$ cat config.mk
export PLATFORM = ihp-sg13g2
export DESIGN_NAME = keypad_matrix_decoder
export DESIGN_NICKNAME = d
export VERILOG_FILES = /design/src/rtl/keypad_matrix_decoder.sv
export SDC_FILE = /design/constraint.sdc
export NUM_CORES = 1
export LEC_CHECK = 0
export BUFFER_PORTS_ARGS = -buffer_cell sg13g2_buf_2
export CAP_MARGIN = 0
export CORE_MARGIN = 22
export CORE_UTILIZATION = 55
export CTS_CLUSTER_SIZE = 4
export DETAILED_ROUTE_END_ITERATION = 10
export PLACE_DENSITY = 0.76
export SKIP_LAST_GASP = 1
export SLEW_MARGIN = 20
export SYNTH_ARGS = -nofsm -noshare
export SYNTH_HDL_FRONTEND = slang
export SYNTH_SLANG_ARGS = --single-unit
$ cat constraint.sdc
create_clock -name clk -period 3.9 [get_ports clk]
set_input_delay 0.195 -clock clk [delete_from_list [all_inputs] [get_ports clk]]
set_output_delay 0.195 -clock clk [all_outputs]
set_load 0.05 [all_outputs]
$ cat src/rtl/keypad_matrix_decoder.sv
// Scans a 4x4 keypad, debounces each key, and queues press events for a valid/ready consumer.
// Press-to-valid: (DEBOUNCE_SCANS-1) frames + slot + 1; a full queue with no pop drops the event and pulses key_overflow.
module keypad_matrix_decoder #(
  parameter int SCAN_DIV       = 2500,
  parameter int SETTLE_CYC     = 8,
  parameter int DEBOUNCE_SCANS = 3,
  parameter int FIFO_DEPTH     = 4
) (
  input  logic        clk,
  input  logic        rst,
  output logic [3:0]  keyboard_col,
  input  logic [3:0]  keyboard_row,
  output logic [3:0]  key_code,
  output logic        key_valid,
  input  logic        key_ready,
  output logic        key_overflow,
  output logic [15:0] key_down
);

  localparam int DIV_W = (SCAN_DIV > 1) ? $clog2(SCAN_DIV) : 1;
  localparam int PTR_W = (FIFO_DEPTH > 1) ? $clog2(FIFO_DEPTH) : 1;
  localparam int CNT_W = PTR_W + 1;

  logic [DIV_W-1:0] r_div_cnt;
  logic [1:0]       r_col;
  logic [3:0]       r_col_drv;
  logic [3:0]       r_row_meta;
  logic [3:0]       r_row_sync;
  logic [1:0]       r_cnt [16];
  logic [15:0]      r_key_down;
  logic [3:0]       r_pend;
  logic [1:0]       r_pend_col;
  logic [3:0]       r_mem [FIFO_DEPTH];
  logic [PTR_W-1:0] r_wr_ptr;
  logic [PTR_W-1:0] r_rd_ptr;
  logic [CNT_W-1:0] r_count;
  logic             r_overflow;

  logic             w_wrap;
  logic             w_sample;
  logic [3:0]       w_idx [4];
  logic [3:0]       w_diff;
  logic [3:0]       w_fire;
  logic [3:0]       w_new_press;
  logic [1:0]       w_push_row;
  logic [3:0]       w_push_clr;
  logic             w_push;
  logic [3:0]       w_push_code;
  logic             w_full;
  logic             w_empty;
  logic             w_pop;
  logic             w_push_ok;

  assign w_wrap   = (r_div_cnt == DIV_W'(SCAN_DIV - 1));
  assign w_sample = (r_div_cnt == DIV_W'(SETTLE_CYC - 1));

  always_ff @(posedge clk or posedge rst) begin
    if (rst) begin
      r_div_cnt <= '0;
      r_col     <= 2'd0;
      r_col_drv <= 4'b1110;
    end else if (w_wrap) begin
      r_div_cnt <= '0;
      r_col     <= r_col + 2'd1;
      r_col_drv <= ~(4'b0001 << (r_col + 2'd1));
    end else begin
      r_div_cnt <= r_div_cnt + DIV_W'(1);
    end
  end

  always_ff @(posedge clk or posedge rst) begin
    if (rst) begin
      r_row_meta <= 4'hF;
      r_row_sync <= 4'hF;
    end else begin
      r_row_meta <= keyboard_row;
      r_row_sync <= r_row_meta;
    end
  end

  // Key index is {row, col}; only the four keys of the driven column are evaluated.
  always_comb begin
    for (int r = 0; r < 4; r++) begin
      w_idx[r]       = {2'(r), r_col};
      w_diff[r]      = (~r_row_sync[r]) ^ r_key_down[w_idx[r]];
      w_fire[r]      = w_sample && w_diff[r] &&
                       (({1'b0, r_cnt[w_idx[r]]} + 3'd1) == 3'(DEBOUNCE_SCANS));
      w_new_press[r] = w_fire[r] && !r_row_sync[r];
    end
  end

  always_ff @(posedge clk or posedge rst) begin
    if (rst) begin
      for (int k = 0; k < 16; k++) r_cnt[k] <= 2'd0;
      r_key_down <= 16'h0;
    end else if (w_sample) begin
      for (int r = 0; r < 4; r++) begin
        if (w_fire[r]) begin
          r_key_down[w_idx[r]] <= ~r_key_down[w_idx[r]];
          r_cnt[w_idx[r]]      <= 2'd0;
        end else if (w_diff[r]) begin
          r_cnt[w_idx[r]] <= r_cnt[w_idx[r]] + 2'd1;
        end else begin
          r_cnt[w_idx[r]] <= 2'd0;
        end
      end
    end
  end

  // Lowest pending row goes first, so simultaneous presses enter the queue in row order.
  always_comb begin
    w_push_row = 2'd0;
    w_push_clr = 4'b0000;
    for (int r = 3; r >= 0; r--) begin
      if (r_pend[r]) begin
        w_push_row = 2'(r);
        w_push_clr = 4'b0001 << r;
      end
    end
  end

  assign w_push      = |r_pend;
  assign w_push_code = {w_push_row, r_pend_col};

  always_ff @(posedge clk or posedge rst) begin
    if (rst) begin
      r_pend     <= 4'b0000;
      r_pend_col <= 2'd0;
    end else if (w_sample) begin
      r_pend     <= w_new_press;
      r_pend_col <= r_col;
    end else begin
      r_pend <= r_pend & ~w_push_clr;
    end
  end

  assign w_full    = (r_count == CNT_W'(FIFO_DEPTH));
  assign w_empty   = (r_count == '0);
  assign w_pop     = !w_empty && key_ready;
  assign w_push_ok = w_push && (!w_full || w_pop);

  always_ff @(posedge clk or posedge rst) begin
    if (rst) begin
      for (int i = 0; i < FIFO_DEPTH; i++) r_mem[i] <= 4'h0;
      r_wr_ptr   <= '0;
      r_rd_ptr   <= '0;
      r_count    <= '0;
      r_overflow <= 1'b0;
    end else begin
      r_overflow <= w_push && w_full && !w_pop;
      if (w_push_ok) begin
        r_mem[r_wr_ptr] <= w_push_code;
        r_wr_ptr        <= r_wr_ptr + PTR_W'(1);
      end
      if (w_pop) r_rd_ptr <= r_rd_ptr + PTR_W'(1);
      case ({w_push_ok, w_pop})
        2'b10:   r_count <= r_count + CNT_W'(1);
        2'b01:   r_count <= r_count - CNT_W'(1);
        default: r_count <= r_count;
      endcase
    end
  end

  assign keyboard_col = r_col_drv;
  assign key_valid    = !w_empty;
  assign key_code     = r_mem[r_rd_ptr];
  assign key_overflow = r_overflow;
  assign key_down     = r_key_down;

endmodule

==> results of run 1 <==
## power by group
part | internal [W] | switching (W)
Combinational | 0.0000466 | 0.0000222
Clock | 0.000316 | 0.000248
Sequential | 0.00144 | 0.0000157
Total | 0.00181 | 0.000286
## layout make-up
class | count | area, um2
clock buffer | 17 | 392
clock inverter | 8 | 43.5
fill | 795 | 6780
inverter | 25 | 138
multi-input combinational | 254 | 3610
sequential | 104 | 5090
timing repair buffer | 70 | 602
## cell usage after synthesis, drive strengths merged, types with 9 or more instances
cell,n,area share [%]
o21ai,18,1.8
inv,25,1.5
xor2,9,1.4
dfrbpq,104,55
nand2b,10,1.0
nand3,24,2.3
mux4,17,7.0
xnor2,11,1.7
buf,30,4.7
nand2,15,1.2
nor2,18,1.6
a21oi,10,1.0
mux2,63,12
## state kept, by name, summed over array words and instances (netlist names), 3 cells and up
register      flops
r_pend            4
key_down         16
keyboard_col      4
r_cnt            32
r_row_sync        4
r_div_cnt        12
r_count           3
r_mem            16
r_row_meta        4
## worst max-delay path, delay by kind of cell, from the launching register on
family                 cells  cell delay, ns
AO/OA/AOI/OAI              1            0.31
flip-flops                 1            0.32
multiplexers               2            0.47
AND/OR/NAND/NOR            1            0.13
buffers and inverters      3            0.67
## final timing paths
| kind | from | to | slack (ns) | depth (start not counted) |
|---|---|---|---|---|
| worst min register to register | r_row_meta[3] | r_row_sync[3] | 0.19 | 0 |
| worst min-delay path | key_ready | r_rd_ptr[0] | 0.06 | 3 |
| worst max register to register | r_col[1] | r_cnt[25] | 1.86 | 7 |
| min in group asynchronous | rst | key_down[6] | 0.15 | 2 |
| worst max-delay path | r_col[1] | r_cnt[25] | 1.86 | 7 |
| max in group asynchronous | rst | r_cnt[28] | 2.83 | 6 |
## stage by stage
step | setup WS (ns) | instances | hold slack [ns]
6_report | 1.86 | 478 | 0.0560
5_1_grt | 1.69 | 478 | 0.0517
4_1_cts | 1.85 | 478 | 0.0401
3_5_place_dp | 1.88 | 449 | 0.184
3_3_place_gp | 1.97 | 449 | 0.184
2_1_floorplan | 1.71 | 413 | 0.184
## layout by cell type, fill, tap and decap left out
cell,count
and4_1,3
a221oi_1,7
xor2_1,9
nand3b_1,4
a21oi_1,9
nor2b_2,3
nor2_2,4
buf_8,16
inv_2,1
and3_1,3
dfrbpq_1,104
nor3_2,1
or2_2,1
nand2_1,15
inv_1,32
or3_1,1
o21ai_1,18
nor4_1,2
and2_1,6
nor2b_1,4
a21o_1,7
nand2b_2,1
buf_4,1
mux4_1,17
nand2b_1,9
nor3_1,7
xnor2_1,11
nand4_1,8
a22oi_1,1
mux2_1,63
a21oi_2,1
buf_1,34
nor2_1,14
nor4_2,1
buf_2,32
dlygate4sd3_1,4
nand3_1,24
## per-layer routing
layer	wire length, um	vias up
Metal5	7	-
Metal4	260	2
Metal3	5260	61
Metal2	8040	1500
Metal1	-	1685
## kinds of logic (layout without fill, tap and decap cells)
family | count (synthesis) | in the layout | synth area share [%]
AO/OA/AOI/OAI | 43 | 43 | 4.97
flip-flops | 104 | 104 | 54.9
XOR/XNOR | 20 | 20 | 3.13
buffers and inverters | 55 | 120 | 6.22
multiplexers | 80 | 80 | 19.3
AND/OR/NAND/NOR | 111 | 111 | 11.5
## timing repair
item                      CTS  global route
hold endpoints to repair    4             0
hold buffers                4             0
setup buffers               0             0
==> flow_summary.yaml, run 1 <==
clocking:
  cts_max_path_buffers: 2
  clkTransAtPathRegs_ns: 0.04
  clk_latency_ns: 0.34
  root_buffer: "buf_4"
  cts_tree: "done"
  numCtsBuffers: 17
  cts_num_sinks: 104
  htree_levels: 4
  cts_resized: 0
place:
  place_congestion: 0.491
  dp_hpwl_um: 10400
  dpl-instance-area_um2: 9380
  io_buffers: 32
setup_path:
  cp_slowest_cell: "dfrbpq_1"
  arrival_ns: 2.25
  crit_path_start_kind: "flip-flop"
  crit_required_ns: 4.11
  worstPathCellList: "buf_1 -> buf_1 -> buf_1 -> mux4_1 -> nor2b_2 -> a221oi_1 -> mux2_1"
  critPathMaxStageDelay_ns: 0.32
  worstPathMaxFanout: 8
  critPathKind: "flip-flop to flip-flop"
  worst_setup_path_end_kind: "flip-flop"
  crit_path_frequent_cell: "buf_1"
layout:
  post-route-util_pct: 59.3
  fin_area_um2: 9880
  fin_nets: 479
  areaGrowthSynthToFinish_pct: 6.45
  drive_gt1_share_pct: 13.0
  diodes: 0
grt:
  grt_pass1_wl_um: 22300
  grtUsagemetal4_pct: 0.134
  grt-busiest-layer: "Metal2"
  overflow: 0
  grt_pass1_vias: 3396
  grt_use_metal2_pct: 17.4
  antenna_found_initial: 0
  grt_max_degree: 17
  grt_use_total_pct: 6.32
  use_metal3_pct: 8.78
die:
  core-area_um2: 16700
  die_h_um: 174
  die_w_um: 174
  initial_core_util_pct: 55.7
  taps: 0
  ios: 33
  dieArea_um2: 30200
  num_rows: 34
sta:
  fmax_mhz: 490
  hold_viol: 0
  finalSetupTns_ns: 0
  drv_slew: 0
  rsz0062_at_grt: "false"
  fin_crit_sh_pct: 52.3
  max_slew.worst_pin.slew_ns: 0.367
  min_period_ns: 2.04
  slew_headroom_pct: 85.4
  drv_fanout: 1
  setup_viol: 0
  clock_skew_ns: 0.0101
detailed_routing:
  drc: 0
  viasPerCell: 6.79
  wl_um: 13600
  wire_per_inst_um: 28.4
  ant_nets: 0
  drt_first_pass_iters: 4
  vias: 3248
  drt_iter0_markers: 160
hold_path:
  hp-class: "input port to flip-flop"
logic_synthesis:
  syn_inst: 413
  synth-seq-area-share_pct: 54.9
  ys_seq_elements: 104
  synth_cell_types: 37
  syn_area_um2: 9280
  synth_warnings: 1
  syn_nets: 420
  ys.flop_type: "dfrbpq_1"
  avgSynthCellArea_um2: 22.5
outcome:
  outcome: "finished with violations"
  violations: "max-fanout violations"
power_and_ir_drop:
  totalPowerFinal_w: 0.00209
  ir_drop_mv: 2.38
  leakagePower_nw: 487
  p_per_area_nw_per_um2: 212
job:
  max-cap-violations: 0
Power figures use the tool's default switching activity.
==> run 2: changes to the inputs <==
- ABC_AREA: not set -> 1
- CORE_UTILIZATION: 55 -> 54
- PLACE_DENSITY: 0.76 -> 0.78
- clock period: 3.9 -> 1.8 ns (I/O delays scaled with it)
==> run 2 against run 1 <==
  * The flow still finishes with violations (max-fanout violations)
  * Clock power is 120% higher
  * Cell count rose by 45%
  * Largest power group unchanged
  * Count of clock-buffer cells in the layout unchanged
  * Largest cell class unchanged
  * Clock skew barely moved
  * Worst hold slack better by 0.11 ns
  * First-iteration DRC count increased by 76%
  * Flip-flop and latch count did not move
==> flow_summary.yaml, run 2 <==
setup_path:
  critPathKind: "flip-flop to flip-flop"
  crit_path_frequent_cell: "nand2_1"
  cp_top_family: "simple AND/OR/NAND/NOR gates"
  worst_setup_path_end_kind: "flip-flop"
  worstPathMaxFanout: 7
  worstPathCellList: "buf_1 -> nand2_1 -> buf_1 -> nor2b_1 -> nor2_1 -> nand2_1 -> nand2_1 -> nand2_1 -> nand2_1 -> nor2b_1 -> nand2_1 -> o21ai_1"
  arrival_ns: 1.83
  critPathMaxStageDelay_ns: 0.28
  cp_slowest_cell: "dfrbpq_1"
  crit_buf_inv: 2
  crit_required_ns: 2.00
  crit_path_start_kind: "flip-flop"
clocking:
  cts_max_path_buffers: 2
  htree_levels: 4
  clk_latency_ns: 0.34
  cts_tree: "done"
  clkTransAtPathRegs_ns: 0.04
  numCtsBuffers: 17
  postCtsSetupBuffers: 0
  root_buffer: "buf_4"
  cts_num_sinks: 104
die:
  ios: 33
  initial_core_util_pct: 55.8
  num_rows: 34
  die_h_um: 177
  dieArea_um2: 31200
  die_w_um: 177
  taps: 0
  core-area_um2: 17000
logic_synthesis:
  synth_area_leaders: "dfrbpq_1 (54%), nand2_1 (12%), nor2_1 (4.4%)"
  synth_cell_types: 31
  synth-seq-area-share_pct: 53.7
  synth_warnings: 1
  yosysMostFrequentCell: "nand2_1"
  syn_area_um2: 9490
  ys.flop_type: "dfrbpq_1"
  synth_area_leader_cell: "dfrbpq_1"
  syn_nets: 610
  yosysTopAreaCellShare_pct: 53.7
  avgSynthCellArea_um2: 15.7
  synth_common_cells: "nand2_1 (159), dfrbpq_1 (104), nor2_1 (58), inv_1 (55), o21ai_1 (42)"
  ys_seq_elements: 104
  syn_inst: 603
outcome:
  violations: "max-fanout violations"
  outcome: "finished with violations"
layout:
  areaGrowthSynthToFinish_pct: 8.98
  final_cell_mix: "nand2_1 (159), dfrbpq_1 (104), inv_1 (62)"
  fin_nets: 694
  diodes: 0
  nFillCells: 896
  largest_register: "r_cnt"
  layoutNonFillerInstCount: 693
  final_common_cell: "nand2_1"
  largest_register_ffs: 32
  drive_gt1_share_pct: 13.6
detailed_routing:
  metal3_length_um: 6440
  drc: 0
  drt_first_pass_iters: 4
  wire_per_inst_um: 23.0
  wl_um: 15900
  drt_iter0_markers: 281
  vias: 4169
  top_layer_used: "Metal5"
  drt-metal2-wl_um: 8890
  wl_metal4_um: 588
  viasPerCell: 6.02
  ant_nets: 0
power_and_ir_drop:
  p_per_area_nw_per_um2: 429
  ir_drop_mv: 8.88
  leakagePower_nw: 466
sta:
  rsz0062_at_grt: "false"
  setup_viol: 0
  drv_slew: 0
  slew_headroom_pct: 90.0
  hold_viol: 0
  min_period_ns: 1.63
  drv_fanout: 1
  clock_skew_ns: 0.00972
  fmax_mhz: 615
  max_slew.worst_pin.slew_ns: 0.250
  finalSetupTns_ns: 0
  fin_crit_sh_pct: 90.3
place:
  place_inst: 663
  place_congestion: 0.466
  io_buffers: 32
  dp_hpwl_um: 12200
grt:
  grt_use_total_pct: 7.15
  grt_pass1_wl_um: 26200
  overflow: 0
  grt_max_degree: 17
  antenna_found_initial: 0
  grt_pass1_vias: 4261
job:
  max-cap-violations: 0
hold_path:
  hp-class: "input port to asynchronous set/reset pin"
run 2: cell types whose count changed after synthesis, sizes merged, moves of 22 or more:
| cell | change |
|---|---|
| a21oi | +22 |
| nor2 | +62 |
| mux2 | -59 |
| o21ai | +24 |
| nand2 | +153 |
| inv | +36 |
run 2: worst reg2reg max path: stages, from the launching register on:
cell and delay [ns]:
dfrbpq_1 0.28, buf_1 0.19, nand2_1 0.21, buf_1 0.16
nor2b_1 0.07, nor2_1 0.05, nand2_1 0.04, nand2_1 0.05
nand2_1 0.09, nand2_1 0.07, nor2b_1 0.15, nand2_1 0.09
o21ai_1 0.05
run 2: logic make-up (layout without fill, tap and decap cells):
family | Yosys count | after routing | share of synthesized area (%)
simple gates | 318 | 318 | 27.7
flops | 104 | 104 | 53.7
compound gates | 82 | 82 | 8.03
buf+inv | 73 | 163 | 6.50
xor+xnor | 22 | 22 | 3.36
mux | 4 | 4 | 0.765
run 2: final timing paths:
| check | start | to | slack (ns) | cells past startpoint |
|---|---|---|---|---|
| worst max-delay path | r_col[0] | r_cnt[28] | 0.17 | 12 |
| worst min-delay path | rst | key_overflow | 0.17 | 3 |
| worst max register to register | r_col[0] | r_cnt[28] | 0.17 | 12 |
| worst min register to register | r_row_meta[3] | r_row_sync[3] | 0.19 | 0 |
| max in group asynchronous | rst | keyboard_col[3] | 1.23 | 4 |
| min in group clk | r_row_meta[3] | r_row_sync[3] | 0.19 | 0 |
run 2: repair_timing:
action,4_1_cts,5_1_grt
endpoints found under the hold margin,6,0
gates resized for setup,0,0
hold buffers,5,0
run 2: final cells by class:
| cell class | instances | area [um2] | area share [%] |
|---|---|---|---|
| clock buffer | 17 | 392 | 3.79 |
| timing repair buffer | 77 | 664 | 6.42 |
| multi-input combinational | 426 | 3780 | 36.5 |
| sequential | 104 | 5090 | 49.2 |
| inverter | 61 | 370 | 3.58 |
| clock inverter | 8 | 43.5 | 0.421 |
run 2: stage by stage:
step / total power [W] / util, % / instance area (um2) / setup WS, ns / hold WS (ns)
3_5_place_dp: 0.00322 / 57.7 / 9830 / 0.241 / 0.186
5_1_grt: 0.00454 / 60.8 / 10300 / 0.0696 / 0.163
3_3_place_gp: 0.00322 / 57.7 / 9830 / 0.294 / 0.184
6_report: 0.00444 / 60.8 / 10300 / 0.175 / 0.168
2_1_floorplan: 0.00320 / - / 9490 / 0.592 / 0.141
4_1_cts: 0.00447 / 60.8 / 10300 / 0.214 / 0.158
run 2: power by group:
part,internal [W],switching [W]
logic,0.0000279,0.0000555
clock network,0.000685,0.000559
registers,0.00311,0.00000432
run 2: layer usage:
layer   GRT usage, %  vias to the layer above
Metal2          18.9                     1870
Metal1             -                     2194
Metal3          10.5                      101
Metal5             0                        -
Metal4         0.292                        4
==> run 3: changes to the inputs <==
- ABC_AREA: 1 -> not set
- BUFFER_PORTS_ARGS: -buffer_cell sg13g2_buf_2 -> -buffer_cell sg13g2_buf_4
- CTS_BUF_LIST: not set -> sg13g2_buf_16
==> run 3 against run 2 <==
  * The run still ends with max-fanout violations unresolved
  * Critical path type unchanged
  * Non-clock buffer count fell by 1
  * Global-route usage fell by 0.69 points
  * Routed wire length fell by 12%
  * Maximum frequency rose by 5.3%
  * Design area rose by 1.7%
  * First-iteration DRC count fell by 42%
  * Critical endpoint is now r_cnt[25]
  * Via count fell by 22%
==> flow_summary.yaml, run 3 (synthesized netlist as in run 1, its figures left out) <==
detailed_routing:
  metal3_length_um: 5540
  drt_iter0_markers: 164
  drt-metal2-wl_um: 8170
  drt_first_pass_iters: 4
  viasPerCell: 6.72
  ant_nets: 0
  wire_per_inst_um: 29.1
  wl_um: 14100
  drc: 0
  vias: 3251
  wl_metal4_um: 375
sta:
  hold_viol: 0
  max_slew.worst_pin.slew_ns: 0.364
  rsz0062_at_grt: "false"
  hold_slack_ns: 0.0632
  fin_crit_sh_pct: 85.8
  drv_fanout: 1
  min_period_ns: 1.54
  slew_headroom_pct: 85.5
  setup_viol: 0
  finalSetupTns_ns: 0
  drv_slew: 0
  setup_ws_ns: 0.256
  fmax_mhz: 648
  clock_skew_ns: 0.00993
place:
  place_ws_ns: 0.279
  dp_hpwl_um: 10600
  place_congestion: 0.485
  place_inst: 455
  io_buffers: 32
clocking:
  numCtsBuffers: 17
  htree_levels: 4
  cts_tree: "done"
  clkTransAtPathRegs_ns: 0.03
  clk_latency_ns: 0.22
  cts_resized: 0
  cts_max_path_buffers: 2
  root_buffer: "buf_16"
  cts_num_sinks: 104
layout:
  final_cell_mix: "dfrbpq_1 (104), mux2_1 (63), buf_1 (34)"
  drive_gt1_share_pct: 14.3
  diodes: 0
  largest_register: "r_cnt"
  layoutNonFillerInstCount: 484
  post-route-util_pct: 62.7
  largest_register_ffs: 32
  fin_nets: 485
  final_common_cell: "dfrbpq_1"
  areaGrowthSynthToFinish_pct: 13.4
die:
  dieArea_um2: 30600
  num_rows: 34
  die_h_um: 175
  taps: 0
  die_w_um: 175
  ios: 33
  initial_core_util_pct: 55.3
  core-area_um2: 16800
setup_path:
  worst_setup_path_end_kind: "flip-flop"
  critPathKind: "flip-flop to flip-flop"
  arrival_ns: 1.63
  crit_path_start_kind: "flip-flop"
  crit_required_ns: 1.89
  worstPathMaxFanout: 8
power_and_ir_drop:
  p_comb_share_pct: 2.9
  ir_drop_mv: 5.44
  pwr-share-seq_pct: 59.2
  p_int_w: 0.00462
  p_switching_w: 0.000740
  leakagePower_nw: 477
  p_per_area_nw_per_um2: 509
  p_sw_share_pct: 13.8
  power.share.clock_pct: 37.9
hold_path:
  hp-class: "input port to flip-flop"
grt:
  grt_pass1_vias: 3360
  grt_pass1_wl_um: 22700
  grt_max_degree: 17
  overflow: 0
  grt_use_total_pct: 6.46
  antenna_found_initial: 0
outcome:
  violations: "max-fanout violations"
  outcome: "finished with violations"
job:
  max-cap-violations: 0
## run 3: critical path, cell delays in order (launching register included)
cell,delay (ns)
dfrbpq_1,0.35
buf_4,0.21
mux4_1,0.25
nor2b_2,0.13
a221oi_1,0.31
mux2_1,0.17
## run 3: power by group through the flow
stage	Clock (W)	Sequential [W]	Combinational, W
after floorplan	0	0.00317	0.000146
after global placement	0	0.00320	0.000146
after detailed placement	0	0.00320	0.000149
after CTS	0.00206	0.00317	0.000155
after global routing	0.00213	0.00317	0.000164
final	0.00203	0.00317	0.000155
## run 3: final cells by class
type / count / area [um2]
multi-input cells: 254 / 3610
inverters: 25 / 140
repair buffers: 76 / 865
flip-flops and latches: 104 / 5090
clock inverters: 8 / 43.5
clock buffers: 17 / 771
fillers: 747 / 6260
## run 3: repair_timing
item	in CTS	in global routing
hold buffers	4	0
setup buffers	0	0
hold endpoints to repair	4	0
## run 3: final timing paths
kind,startpoint,end,slack [ns],depth (start not counted)
min in group asynchronous,rst,keyboard_col[3],0.12,2
hold / removal,key_ready,r_rd_ptr[0],0.06,3
setup reg to reg,r_col[1],r_cnt[25],0.26,5
setup / recovery,r_col[1],r_cnt[25],0.26,5
hold reg to reg,r_row_meta[3],r_row_sync[3],0.19,0
max in group asynchronous,rst,r_cnt[15],1.14,4
## run 3: layer usage
layer | track usage [%] | share of wire [%]
Metal2 | 18.0 | 58
Metal3 | 8.94 | 39
Metal4 | 0 | 2.7
Metal5 | 0 | 0
## run 3: per-stage QoR
step | power [W] | instance area [um2]
after floorplan | 0.00332 | 9280
after global placement | 0.00334 | 9640
after detailed placement | 0.00335 | 9640
after CTS | 0.00539 | 10500
after global routing | 0.00546 | 10500
final | 0.00536 | 10500
